$ cat src/rtl/fifo_serializer.sv
// Purpose : pops bytes from an upstream FIFO and sends each one as a UART-style
//           frame: start(0), 8 data bits LSB first, optional even parity, stop(1).
// Latency : tx first goes low two cycles after the FETCH (read_en) cycle.
//           Each bit is held CLKS_PER_BIT cycles.
// Backpressure: tx_en low or empty_flag high holds off the next fetch. A frame
//           that has already started always completes; only reset aborts it.
// Ports   : clk, reset (async, active-low), tx_en, empty_flag, fifo_data[7:0] in;
//           read_en, tx, busy, frame_done out.
// Config  : define FIFO_SERIALIZER_PARITY_EN to add an even-parity bit (11-bit frame).
//           Without it the frame is 10 bits.
module fifo_serializer #(
  parameter int unsigned CLKS_PER_BIT = 16
) (
  input  logic       clk,
  input  logic       reset,
  input  logic       tx_en,
  input  logic       empty_flag,
  input  logic [7:0] fifo_data,
  output logic       read_en,
  output logic       tx,
  output logic       busy,
  output logic       frame_done
);

  localparam int unsigned   BW        = $clog2(CLKS_PER_BIT);
  localparam logic [BW-1:0] BAUD_LAST = BW'(CLKS_PER_BIT - 1);
  localparam logic [BW-1:0] BAUD_ONE  = BW'(1);

  typedef enum logic [2:0] {
    S_IDLE,
    S_FETCH,
    S_LOAD,
    S_START,
    S_DATA,
`ifdef FIFO_SERIALIZER_PARITY_EN
    S_PARITY,
`endif
    S_STOP
  } state_t;

  state_t          state_q;
  logic [BW-1:0]   baud_q;
  logic [2:0]      bit_q;
  logic [7:0]      shreg_q;
  logic            tx_q;
  logic            frame_done_q;
`ifdef FIFO_SERIALIZER_PARITY_EN
  logic            parity_q;
`endif

  // High in the last cycle of every bit period.
  logic baud_zero;
  assign baud_zero = (baud_q == '0);

  always_ff @(posedge clk or negedge reset) begin
    if (!reset) begin
      state_q      <= S_IDLE;
      baud_q       <= '0;
      bit_q        <= '0;
      shreg_q      <= '0;
      tx_q         <= 1'b1;
      frame_done_q <= 1'b0;
`ifdef FIFO_SERIALIZER_PARITY_EN
      parity_q     <= 1'b0;
`endif
    end else begin
      frame_done_q <= 1'b0;
      case (state_q)
        S_IDLE: begin
          tx_q <= 1'b1;
          if (tx_en && !empty_flag) state_q <= S_FETCH;
        end
        S_FETCH: begin
          state_q <= S_LOAD;
        end
        S_LOAD: begin
          // FIFO read data is valid this cycle, one cycle after the pop.
          shreg_q <= fifo_data;
`ifdef FIFO_SERIALIZER_PARITY_EN
          parity_q <= ^fifo_data;
`endif
          tx_q    <= 1'b0;
          baud_q  <= BAUD_LAST;
          state_q <= S_START;
        end
        S_START: begin
          if (baud_zero) begin
            tx_q    <= shreg_q[0];
            baud_q  <= BAUD_LAST;
            bit_q   <= '0;
            state_q <= S_DATA;
          end else begin
            baud_q <= baud_q - 1'b1;
          end
        end
        S_DATA: begin
          if (baud_zero) begin
            baud_q  <= BAUD_LAST;
            shreg_q <= {1'b0, shreg_q[7:1]};
            bit_q   <= bit_q + 3'd1;
            if (bit_q == 3'd7) begin
`ifdef FIFO_SERIALIZER_PARITY_EN
              tx_q    <= parity_q;
              state_q <= S_PARITY;
`else
              tx_q    <= 1'b1;
              state_q <= S_STOP;
`endif
            end else begin
              // Next bit is the one that lands in bit 0 after this shift.
              tx_q <= shreg_q[1];
            end
          end else begin
            baud_q <= baud_q - 1'b1;
          end
        end
`ifdef FIFO_SERIALIZER_PARITY_EN
        S_PARITY: begin
          if (baud_zero) begin
            tx_q    <= 1'b1;
            baud_q  <= BAUD_LAST;
            state_q <= S_STOP;
          end else begin
            baud_q <= baud_q - 1'b1;
          end
        end
`endif
        S_STOP: begin
          tx_q <= 1'b1;
          if (baud_zero) begin
            // Back-to-back frames skip IDLE entirely.
            if (tx_en && !empty_flag) state_q <= S_FETCH;
            else                      state_q <= S_IDLE;
          end else begin
            baud_q <= baud_q - 1'b1;
            // Registered pulse lands in the cycle where baud_q reaches zero.
            if (baud_q == BAUD_ONE) frame_done_q <= 1'b1;
          end
        end
        default: begin
          state_q <= S_IDLE;
          tx_q    <= 1'b1;
        end
      endcase
    end
  end

  assign read_en    = (state_q == S_FETCH);
  assign busy       = (state_q != S_IDLE);
  assign tx         = tx_q;
  assign frame_done = frame_done_q;

endmodule

$ cat config.mk
export PLATFORM = ihp-sg13g2
export DESIGN_NAME = fifo_serializer
export DESIGN_NICKNAME = d
export VERILOG_FILES = /design/src/rtl/fifo_serializer.sv
export SDC_FILE = /design/constraint.sdc
export NUM_CORES = 1
export LEC_CHECK = 0
export BUFFER_PORTS_ARGS = -buffer_cell sg13g2_buf_2
export CAP_MARGIN = 20
export CORE_AREA = 18 18 84 87
export CTS_CLUSTER_SIZE = 6
export DETAILED_ROUTE_END_ITERATION = 12
export DIE_AREA = 0 0 102 105
export GPL_TIMING_DRIVEN = 0
export PLACE_DENSITY = 0.71
export SLEW_MARGIN = 20
export SYNTH_ARGS = -nofsm -noshare
export SYNTH_HDL_FRONTEND = slang
export SYNTH_SLANG_ARGS = --single-unit
$ cat constraint.sdc
create_clock -name clk -period 1.1 [get_ports clk]
set_input_delay 0.22 -clock clk [delete_from_list [all_inputs] [get_ports clk]]
set_output_delay 0.22 -clock clk [all_outputs]
set_load 0.1 [all_outputs]
$ cat ihp-sg13g2_excerpts/config.mk
# Excerpt of ihp-sg13g2/config.mk
# A value set with ?= is a default, which the design's own settings replace.
export DONT_USE_CELLS += \
sg13g2_lgcp_1 \
sg13g2_sighold \
sg13g2_slgcp_1 \
sg13g2_dfrbp_2
export CORE_MARGIN ?= 17.5
export PLACE_DENSITY ?= 0.65
export MIN_ROUTING_LAYER    ?= Metal2
export MAX_ROUTING_LAYER    ?= Metal5
$ cat ihp-sg13g2_excerpts/tech.lef
# Excerpt of ihp-sg13g2/lef/sg13g2_tech.lef
LAYER Metal2
  TYPE ROUTING ;
  DIRECTION VERTICAL ;
  PITCH 0.48 ;
  WIDTH 0.20 ;
END Metal2
LAYER Metal3
  TYPE ROUTING ;
  DIRECTION HORIZONTAL ;
  PITCH 0.42 ;
  WIDTH 0.20 ;
END Metal3
LAYER Metal4
  TYPE ROUTING ;
  DIRECTION VERTICAL ;
  PITCH 0.48 ;
  WIDTH 0.20 ;
END Metal4
LAYER Metal5
  TYPE ROUTING ;
  DIRECTION HORIZONTAL ;
  PITCH 0.42 ;
  WIDTH 0.20 ;
END Metal5
# Excerpt of ihp-sg13g2/lef/sg13g2_stdcell.lef
SITE CoreSite
  CLASS CORE ;
  SIZE 0.48 BY 3.78 ;
END CoreSite
$ cat ihp-sg13g2_excerpts/setRC.tcl
# Excerpt of ihp-sg13g2/setRC.tcl
# Resistance in kohm and capacitance in pF, per um of wire. Final timing uses extracted values instead.
set_layer_rc -layer Metal2 -resistance 2.53519E-03 -capacitance 1.69121E-04
set_layer_rc -layer Metal3 -resistance 1.54329E-03 -capacitance 1.82832E-04
set_layer_rc -layer Metal4 -resistance 6.31424E-04 -capacitance 1.66454E-04
set_layer_rc -layer Metal5 -resistance 6.84051E-04 -capacitance 8.57431E-05
set_wire_rc -signal -resistance 2.07259E-03 -capacitance 1.73072E-04
set_wire_rc -clock -resistance 2.48603E-03 -capacitance 1.44812E-04
$ cat ihp-sg13g2_excerpts/cells.lib
/* Excerpt of the cell library that the flow read, with its values unchanged. Cells: for some kinds
   of gate, the type with the most instances after synthesis. It also covers part of the worst setup
   path after layout. Some of that path's arcs have their delay table, with only the index points
   near the path's slews and loads. The other tables are samples, cut to their first index points.
   Other cells, attributes and tables are omitted. */
/* ihp-sg13g2/lib/sg13g2_stdcell_typ_1p20V_25C.lib */
library (sg13g2_stdcell_typ_1p20V_25C) {
  delay_model : table_lookup;
  capacitive_load_unit (1,pf);
  leakage_power_unit : "1pW";
  time_unit : "1ns";
  voltage_unit : "1V";
  input_threshold_pct_fall : 50;
  input_threshold_pct_rise : 50;
  nom_temperature : 25;
  nom_voltage : 1.2;
  output_threshold_pct_fall : 50;
  output_threshold_pct_rise : 50;
  slew_lower_threshold_pct_fall : 20;
  slew_lower_threshold_pct_rise : 20;
  slew_upper_threshold_pct_fall : 80;
  slew_upper_threshold_pct_rise : 80;
  operating_conditions (sg13g2_stdcell_typ_1p20V_25C) {
    process : 1;
    temperature : 25;
    voltage : 1.2;
  }
  power_lut_template (POWER_7x7ds1) {
    variable_1 : input_transition_time;
    variable_2 : total_output_net_capacitance;
  }
  lu_table_template (TIMING_DELAY_7x7ds1) {
    variable_1 : input_net_transition;
    variable_2 : total_output_net_capacitance;
  }
  power_lut_template (passive_POWER_7x1ds1) {
    variable_1 : input_transition_time;
  }
  cell (sg13g2_a21oi_1) {
    area : 9.072;
    cell_leakage_power : 114.477;
    pin (Y) {
      direction : "output";
      function : "!((A1*A2)+B1)";
    }
    pin (A1) {
      direction : "input";
      capacitance : 0.00301392;
      rise_capacitance : 0.00298592;
      fall_capacitance : 0.00304192;
    }
    pin (A2) {
      direction : "input";
      capacitance : 0.00304949;
      rise_capacitance : 0.00309582;
      fall_capacitance : 0.00300316;
    }
    pin (B1) {
      direction : "input";
      capacitance : 0.00287829;
      rise_capacitance : 0.0029488;
      fall_capacitance : 0.00280779;
    }
  }
  cell (sg13g2_and3_1) {
    area : 12.7008;
    pin (X) {
      direction : "output";
      function : "(A*B*C)";
      timing () {
        related_pin : "A";
        timing_sense : positive_unate;
        timing_type : combinational;
        cell_rise (TIMING_DELAY_7x7ds1) {
          index_1 ("0.0186, 0.0966, 0.174");
          index_2 ("0.001, 0.0234, 0.039");
          values ( \
            "0.0899004, 0.165508, 0.209471", \
            "0.1217, 0.197818, 0.242069", \
            "0.144849, 0.222502, 0.266775" \
          );
        }
      }
    }
    pin (A) {
      direction : "input";
      capacitance : 0.00253572;
      rise_capacitance : 0.0025286;
      fall_capacitance : 0.00254283;
    }
    pin (B) {
      direction : "input";
      capacitance : 0.00251441;
      rise_capacitance : 0.00255653;
      fall_capacitance : 0.00247229;
    }
    pin (C) {
      direction : "input";
      capacitance : 0.00252248;
      rise_capacitance : 0.00257661;
      fall_capacitance : 0.00246835;
    }
  }
  cell (sg13g2_buf_1) {
    area : 7.2576;
    pin (X) {
      direction : "output";
      function : "A";
      timing () {
        related_pin : "A";
        timing_sense : positive_unate;
        timing_type : combinational;
        cell_fall (TIMING_DELAY_7x7ds1) {
          index_1 ("0.0966, 0.174, 0.3294");
          index_2 ("0.001, 0.0234");
          values ( \
            "0.0854813, 0.142136", \
            "0.105421, 0.163464", \
            "0.132725, 0.194589" \
          );
        }
      }
    }
    pin (A) {
      direction : "input";
      capacitance : 0.00226339;
      rise_capacitance : 0.00229273;
      fall_capacitance : 0.00223405;
    }
  }
  cell (sg13g2_dfrbpq_1) {
    area : 48.9888;
    cell_leakage_power : 510.516;
    pin (Q) {
      direction : "output";
      function : "IQ";
    }
    pin (CLK) {
      direction : "input";
      capacitance : 0.00276968;
      rise_capacitance : 0.00296935;
      fall_capacitance : 0.00253673;
      internal_power () {
        rise_power (passive_POWER_7x1ds1) {
          index_1 ("0.0186, 0.0966, 0.174");
          values ( \
            "0.0110468, 0.0106605, 0.0106869" \
          );
        }
      }
    }
    pin (D) {
      direction : "input";
      capacitance : 0.00141962;
      rise_capacitance : 0.00140953;
      fall_capacitance : 0.00142972;
    }
    pin (RESET_B) {
      direction : "input";
      capacitance : 0.00508666;
      rise_capacitance : 0.00509659;
      fall_capacitance : 0.00507838;
    }
    ff (IQ,IQN) {
      clear : "RESET_B'";
      clocked_on : "CLK";
      next_state : "D";
    }
  }
  cell (sg13g2_dfrbpq_2) {
    area : 50.8032;
    pin (Q) {
      direction : "output";
      function : "IQ";
      timing () {
        related_pin : "CLK";
        timing_sense : non_unate;
        timing_type : rising_edge;
        cell_fall (TIMING_DELAY_7x7ds1) {
          index_1 ("0.0186, 0.0966, 0.174");
          index_2 ("0.001, 0.0468");
          values ( \
            "0.166796, 0.229169", \
            "0.204373, 0.266674", \
            "0.229688, 0.291984" \
          );
        }
      }
    }
    pin (CLK) {
      direction : "input";
      capacitance : 0.00277906;
      rise_capacitance : 0.00297907;
      fall_capacitance : 0.00254571;
    }
    pin (D) {
      direction : "input";
      capacitance : 0.00142328;
      rise_capacitance : 0.00141333;
      fall_capacitance : 0.00143324;
    }
    pin (RESET_B) {
      direction : "input";
      capacitance : 0.00513072;
      rise_capacitance : 0.00514108;
      fall_capacitance : 0.00512209;
    }
    ff (IQ,IQN) {
      clear : "RESET_B'";
      clocked_on : "CLK";
      next_state : "D";
    }
  }
  cell (sg13g2_mux2_1) {
    area : 18.144;
    cell_leakage_power : 246.339;
    pin (X) {
      direction : "output";
      function : "(!S*A0)+(S*A1)";
      internal_power () {
        related_pin : "S";
        rise_power (POWER_7x7ds1) {
          index_1 ("0.0186, 0.0966");
          index_2 ("0.001, 0.0234, 0.039");
          values ( \
            "0.00907677, 0.00945737, 0.00948487", \
            "0.00898543, 0.00934673, 0.00940513" \
          );
        }
      }
    }
    pin (A0) {
      direction : "input";
      capacitance : 0.00278055;
      rise_capacitance : 0.00282301;
      fall_capacitance : 0.00273808;
    }
    pin (A1) {
      direction : "input";
      capacitance : 0.00288461;
      rise_capacitance : 0.0029269;
      fall_capacitance : 0.00284232;
    }
    pin (S) {
      direction : "input";
      capacitance : 0.00505031;
      rise_capacitance : 0.00509659;
      fall_capacitance : 0.00500403;
    }
  }
  cell (sg13g2_nor2_1) {
    area : 7.2576;
    cell_leakage_power : 82.9235;
    pin (Y) {
      direction : "output";
      function : "!(A+B)";
    }
    pin (A) {
      direction : "input";
      capacitance : 0.00304068;
      rise_capacitance : 0.00301218;
      fall_capacitance : 0.00306918;
    }
    pin (B) {
      direction : "input";
      capacitance : 0.00291906;
      rise_capacitance : 0.00299277;
      fall_capacitance : 0.00284534;
    }
  }
  cell (sg13g2_nor3_2) {
    area : 16.3296;
    pin (Y) {
      direction : "output";
      function : "!(A+B+C)";
      timing () {
        related_pin : "A";
        timing_sense : negative_unate;
        timing_type : combinational;
        cell_fall (TIMING_DELAY_7x7ds1) {
          index_1 ("0.0186, 0.0966");
          index_2 ("0.001, 0.0468, 0.078");
          values ( \
            "0.0262725, 0.0810748, 0.116136", \
            "0.0566135, 0.128272, 0.165481" \
          );
        }
      }
    }
    pin (A) {
      direction : "input";
      capacitance : 0.00575969;
      rise_capacitance : 0.00569391;
      fall_capacitance : 0.00582547;
    }
    pin (B) {
      direction : "input";
      capacitance : 0.0057518;
      rise_capacitance : 0.00575015;
      fall_capacitance : 0.00575344;
    }
    pin (C) {
      direction : "input";
      capacitance : 0.00557185;
      rise_capacitance : 0.00574315;
      fall_capacitance : 0.00540054;
    }
  }
  cell (sg13g2_nor4_2) {
    area : 21.7728;
    pin (Y) {
      direction : "output";
      function : "!(A+B+C+D)";
      timing () {
        related_pin : "D";
        timing_sense : negative_unate;
        timing_type : combinational;
        cell_rise (TIMING_DELAY_7x7ds1) {
          index_1 ("0.0186, 0.0966");
          index_2 ("0.001, 0.0468, 0.078");
          values ( \
            "0.0622659, 0.339914, 0.524625", \
            "0.0865372, 0.365531, 0.550956" \
          );
        }
      }
    }
    pin (A) {
      direction : "input";
      capacitance : 0.00575888;
      rise_capacitance : 0.00569235;
      fall_capacitance : 0.0058254;
    }
    pin (B) {
      direction : "input";
      capacitance : 0.00571716;
      rise_capacitance : 0.00569981;
      fall_capacitance : 0.0057345;
    }
    pin (C) {
      direction : "input";
      capacitance : 0.00567206;
      rise_capacitance : 0.00570015;
      fall_capacitance : 0.00564397;
    }
    pin (D) {
      direction : "input";
      capacitance : 0.00553397;
      rise_capacitance : 0.00571868;
      fall_capacitance : 0.00534926;
    }
  }
  cell (sg13g2_o21ai_1) {
    area : 9.072;
    cell_leakage_power : 126.64;
    pin (Y) {
      direction : "output";
      function : "!((A1+A2)*B1)";
    }
    pin (A1) {
      direction : "input";
      capacitance : 0.00337155;
      rise_capacitance : 0.00346418;
      fall_capacitance : 0.00327892;
    }
    pin (A2) {
      direction : "input";
      capacitance : 0.0033406;
      rise_capacitance : 0.00352754;
      fall_capacitance : 0.00315366;
    }
    pin (B1) {
      direction : "input";
      capacitance : 0.00320963;
      rise_capacitance : 0.00329962;
      fall_capacitance : 0.00311964;
    }
  }
  cell (sg13g2_or4_2) {
    area : 16.3296;
    pin (X) {
      direction : "output";
      function : "(A+B+C+D)";
      timing () {
        related_pin : "C";
        timing_sense : positive_unate;
        timing_type : combinational;
        cell_fall (TIMING_DELAY_7x7ds1) {
          index_1 ("0.0186, 0.0966");
          index_2 ("0.001, 0.0468, 0.078");
          values ( \
            "0.211683, 0.317055, 0.362439", \
            "0.237544, 0.34299, 0.38849" \
          );
        }
      }
    }
    pin (A) {
      direction : "input";
      capacitance : 0.00256792;
      rise_capacitance : 0.0025786;
      fall_capacitance : 0.00255723;
    }
    pin (B) {
      direction : "input";
      capacitance : 0.00249513;
      rise_capacitance : 0.00252724;
      fall_capacitance : 0.00246302;
    }
    pin (C) {
      direction : "input";
      capacitance : 0.0024635;
      rise_capacitance : 0.00251222;
      fall_capacitance : 0.00241478;
    }
    pin (D) {
      direction : "input";
      capacitance : 0.00237806;
      rise_capacitance : 0.00248319;
      fall_capacitance : 0.00227294;
    }
  }
}
Cells and area after synthesis, for the excerpt's cell types.
Cells by type: dfrbpq_1 (count 20, total area 979.8 um^2); a21oi_1 (count 15, total area 136.1 um^2); mux2_1 (count 14, total area 254.0 um^2); o21ai_1 (count 14, total area 127.0 um^2); nor2_1 (count 8, total area 58.1 um^2); buf_1 (count 5, total area 36.3 um^2); nor4_2 (count 1, total area 21.8 um^2); or4_2 (count 1, total area 16.3 um^2); and3_1 (count 1, total area 12.7 um^2); other types (17) (count 52, total area 524.3 um^2); all cells (count 131, total area 2166.4 um^2).

Worst setup path after layout, arc by arc. Loads are pin plus wire capacitance. Wire resistance can move a delay away from a plain table lookup.

Kind: flip-flop to flip-flop. Clock arrival at the launching flip-flop: 0.1956 ns.

Arcs: dfrbpq_2 (timing arc CLK->Q, edge in and out rise->fall, input wire delay 0.0000 ns, input transition 0.0582 ns, fanout 2, load capacitance 0.0134 pF, cell delay 0.2027 ns); buf_8 (timing arc A->X, edge in and out fall->fall, input wire delay 0.0002 ns, input transition 0.0337 ns, fanout 4, load capacitance 0.0176 pF, cell delay 0.0761 ns); or4_2 (timing arc C->X, edge in and out fall->fall, input wire delay 0.0002 ns, input transition 0.0225 ns, fanout 5, load capacitance 0.0300 pF, cell delay 0.2792 ns); buf_1 (timing arc A->X, edge in and out fall->fall, input wire delay 0.0006 ns, input transition 0.0981 ns, fanout 1, load capacitance 0.0075 pF, cell delay 0.1022 ns); nor4_2 (timing arc D->Y, edge in and out fall->rise, input wire delay 0.0001 ns, input transition 0.0342 ns, fanout 3, load capacitance 0.0130 pF, cell delay 0.1397 ns); and3_1 (timing arc A->X, edge in and out rise->rise, input wire delay 0.0002 ns, input transition 0.1674 ns, fanout 1, load capacitance 0.0067 pF, cell delay 0.1624 ns); nor3_2 (timing arc A->Y, edge in and out rise->fall, input wire delay 0.0000 ns, input transition 0.0479 ns, fanout 1, load capacitance 0.0030 pF, cell delay 0.0403 ns).

Arrival: 1.1996 ns. Required time: 1.1935 ns. Path slack: -0.0061 ns.

==> flow_metrics.tcl <==
set metrics [dict create \
    status "finished with violations" \
    failed_checks "setup timing" \
    num_tap_cells 0 \
    setup_violations 1 \
    finalSetupTns_ps -6.09 \
    crit_chain "buf_8 > or4_2 > buf_1 > nor4_2 > and3_1 > nor3_2" \
    clkSlewWorstSetupHoldPaths_ps 60 \
    relSlewSlack 0.899 \
    wl_per_cell_um 24.3 \
    p_leak_nw 129 \
    cp.required_ps 1190 \
    seq_area_um2 989 \
    antenna_found_initial 0 \
    worst-path-max-fanout 5 \
    rsz0062_at_grt "yes" \
    hold_path_depth 3 \
    ys_seq_area_frac 0.452 \
    avgSynthCellArea_um2 16.5 \
    hp-class "in2reg" \
    drv_cap 0 \
    design_area_mm2 0.00271 \
    grt_remaining_overflow 0 \
    htreeDepth 2 \
    total_power_mw 1.27 \
    synth_fp_nets 143 \
    die_w_um 102 \
    drt-initial-drc-count 102 \
    routed_wl_um 4340 \
    cts_sinks 20 \
    post-dp-hpwl_um 3070 \
    slowest_stage "or4_2" \
    cts_tree "done" \
    coreArea_mm2 0.00447 \
    slowest_delay_ps 280 \
    yosysTopAreaCell "dfrbpq_1" \
    setup.worst_path.class "reg2reg" \
    nNetsFinal 193 \
    synth-warning-count 1 \
    syn-cell-area_mm2 0.00217 \
    fp.dieArea_mm2 0.0107 \
    drive_above_1_share 0.291 \
    yosys-top-cells-area "dfrbpq_1 (45%), mux2_1 (12%), a21oi_1 (6.3%), o21ai_1 (5.9%), nor3_1 (2.9%)" \
    vdd.ir_drop.worst_uv 3650 \
    first_pass_iters 4 \
    area_growth_pct 25.2 \
    fmax_mhz 904 \
    layout_min_cycle_time_ps 1110 \
    nFillCells 233 \
    grt_pass1_wl_um 7210 \
    worstMarginPinSlew_ps 252 \
    drv_slew 0 \
    io_buffers 15 \
    cts_buffer_depth 2 \
    whs_ps 270 \
    fin_crit_sh 1.01 \
    syn_inst 131 \
    grt_usage 0.0614 \
    cp-start-kind "flip-flop" \
    row_count 18 \
    cts-root-buf "buf_2" \
    numCtsBuffers 5 \
    drv_fanout 0 \
    vias_per_cell 6.60 \
    io_pins 16 \
    grt_pass1_vias 1158 \
    fin_util 0.606 \
    yosys.area.top_type_share 0.452 \
    synth_seq_cells 20 \
    cts_hold_buf 0 \
    multi_input_area_mm2 0.00109 \
    start_util 0.484 \
    synth.distinct_cells 26 \
    final_hold_viol_count 0 \
    setup_ws_ps -6.09 \
    placedInstanceArea_mm2 0.00241 \
    die_h_um 105 \
    end_kind "flip-flop" \
    drc 0 \
    clock_latency_ps 200 \
    ant_nets 0 \
    num_vias 1181 \
    cp.arrival_ps 1200 \
    ff2ff_setup_slack_ps -6 \
    skew_ps 7.56 \
    power.density_mw_per_mm2 469 \
    r2r_cells 6 \
    diodes 0 \
    finalWeightedCongestion 0.458 \
    grt_max_degree 9 \
]
==> area by class of cell <==
cell class | count | area share
Multi-Input combinational cell | 96 | 0.403
Inverter | 6 | 0.0134
Timing Repair Buffer | 46 | 0.172
Buffer | 6 | 0.0308
Clock buffer | 5 | 0.0167
Sequential cell | 20 | 0.365
==> sequential cells by signal (all words and copies together), names as in the netlist <==
register    count
state_q         3
tx              1
shreg_q         8
frame_done      1
bit_q           3
baud_q          4
==> layout by cell type, fill, tap and decap left out <==
cell and count:
inv_2 2, nor3_1 4, nor3_2 3, nand2_1 5, buf_8 7, a21oi_1 15, nor4_2 2, and2_1 2
a221oi_1 3, nor2b_2 1, inv_1 4, nand4_1 3, nor2_1 6, buf_2 21, or2_2 2, nand3b_1 3
nand3_1 4, a21o_1 1, nor2_2 2, dfrbpq_1 15, nand2_2 2, and3_1 1, o21ai_1 14, or2_1 2
buf_1 25, buf_4 4, mux2_1 14, nand2b_1 1, a22oi_1 1, dfrbpq_2 5, nor2b_1 2, or4_2 1
nor4_1 2
==> critical path, delay by kind of cell, from the launching register on <==
family	cells	cell delay, ps
buffers and inverters	2	180
DFF	1	200
and+or+nand+nor	4	620
==> report_power, final <==
part / switching, mW / internal [mW]
Combinational: 0.0244 / 0.0230
Sequential: 0.00467 / 0.976
Clock: 0.153 / 0.0904
Total: 0.182 / 1.09
==> per-layer routing <==
metal   wire, µm  track usage
Metal5         0            0
Metal4       292      0.00378
Metal3      1660       0.0828
Metal2      2390        0.174
==> cell usage after synthesis (all sizes together) <==
cell type,number
nand4,3
nor2,8
nand3b,3
a21oi,15
nor3,7
nand2b,1
nor2b,3
inv,6
o21ai,14
and3,1
nand3,4
nand2,7
dfrbpq,20
a221oi,3
or4,1
nor4,4
and2,2
a21o,1
mux2,14
buf,9
a22oi,1
or2,4
==> final timing paths <==
path	end	start
worst min-delay path	shreg_q[7]	fifo_data[7]
worst min register to register	shreg_q[7]	shreg_q[7]
worst max-delay path	bit_q[1]	baud_q[0]
max in group asynchronous	frame_done	reset
min in group asynchronous	shreg_q[3]	reset
worst max register to register	bit_q[1]	baud_q[0]
==> through the flow <==
stage / setup slack (ps) / cells
after floorplan: 1.42 / 131
after global placement: -132 / 146
after detailed placement: -200 / 156
after CTS: -55.5 / 171
after global routing: -82.0 / 179
final: -6.09 / 179
==> cells by family after synthesis <==
group           synth area share
compound gates             0.152
flops                      0.452
buf+inv                   0.0670
mux                        0.117
simple gates               0.211
==> timing repair <==
action | in CTS | in global routing
gates resized for setup | 26 | 10
pin swaps | 8 | 6
setup buffers | 11 | 10
setup endpoints to repair | 19 | 19
(Power assumes the default switching activity.)
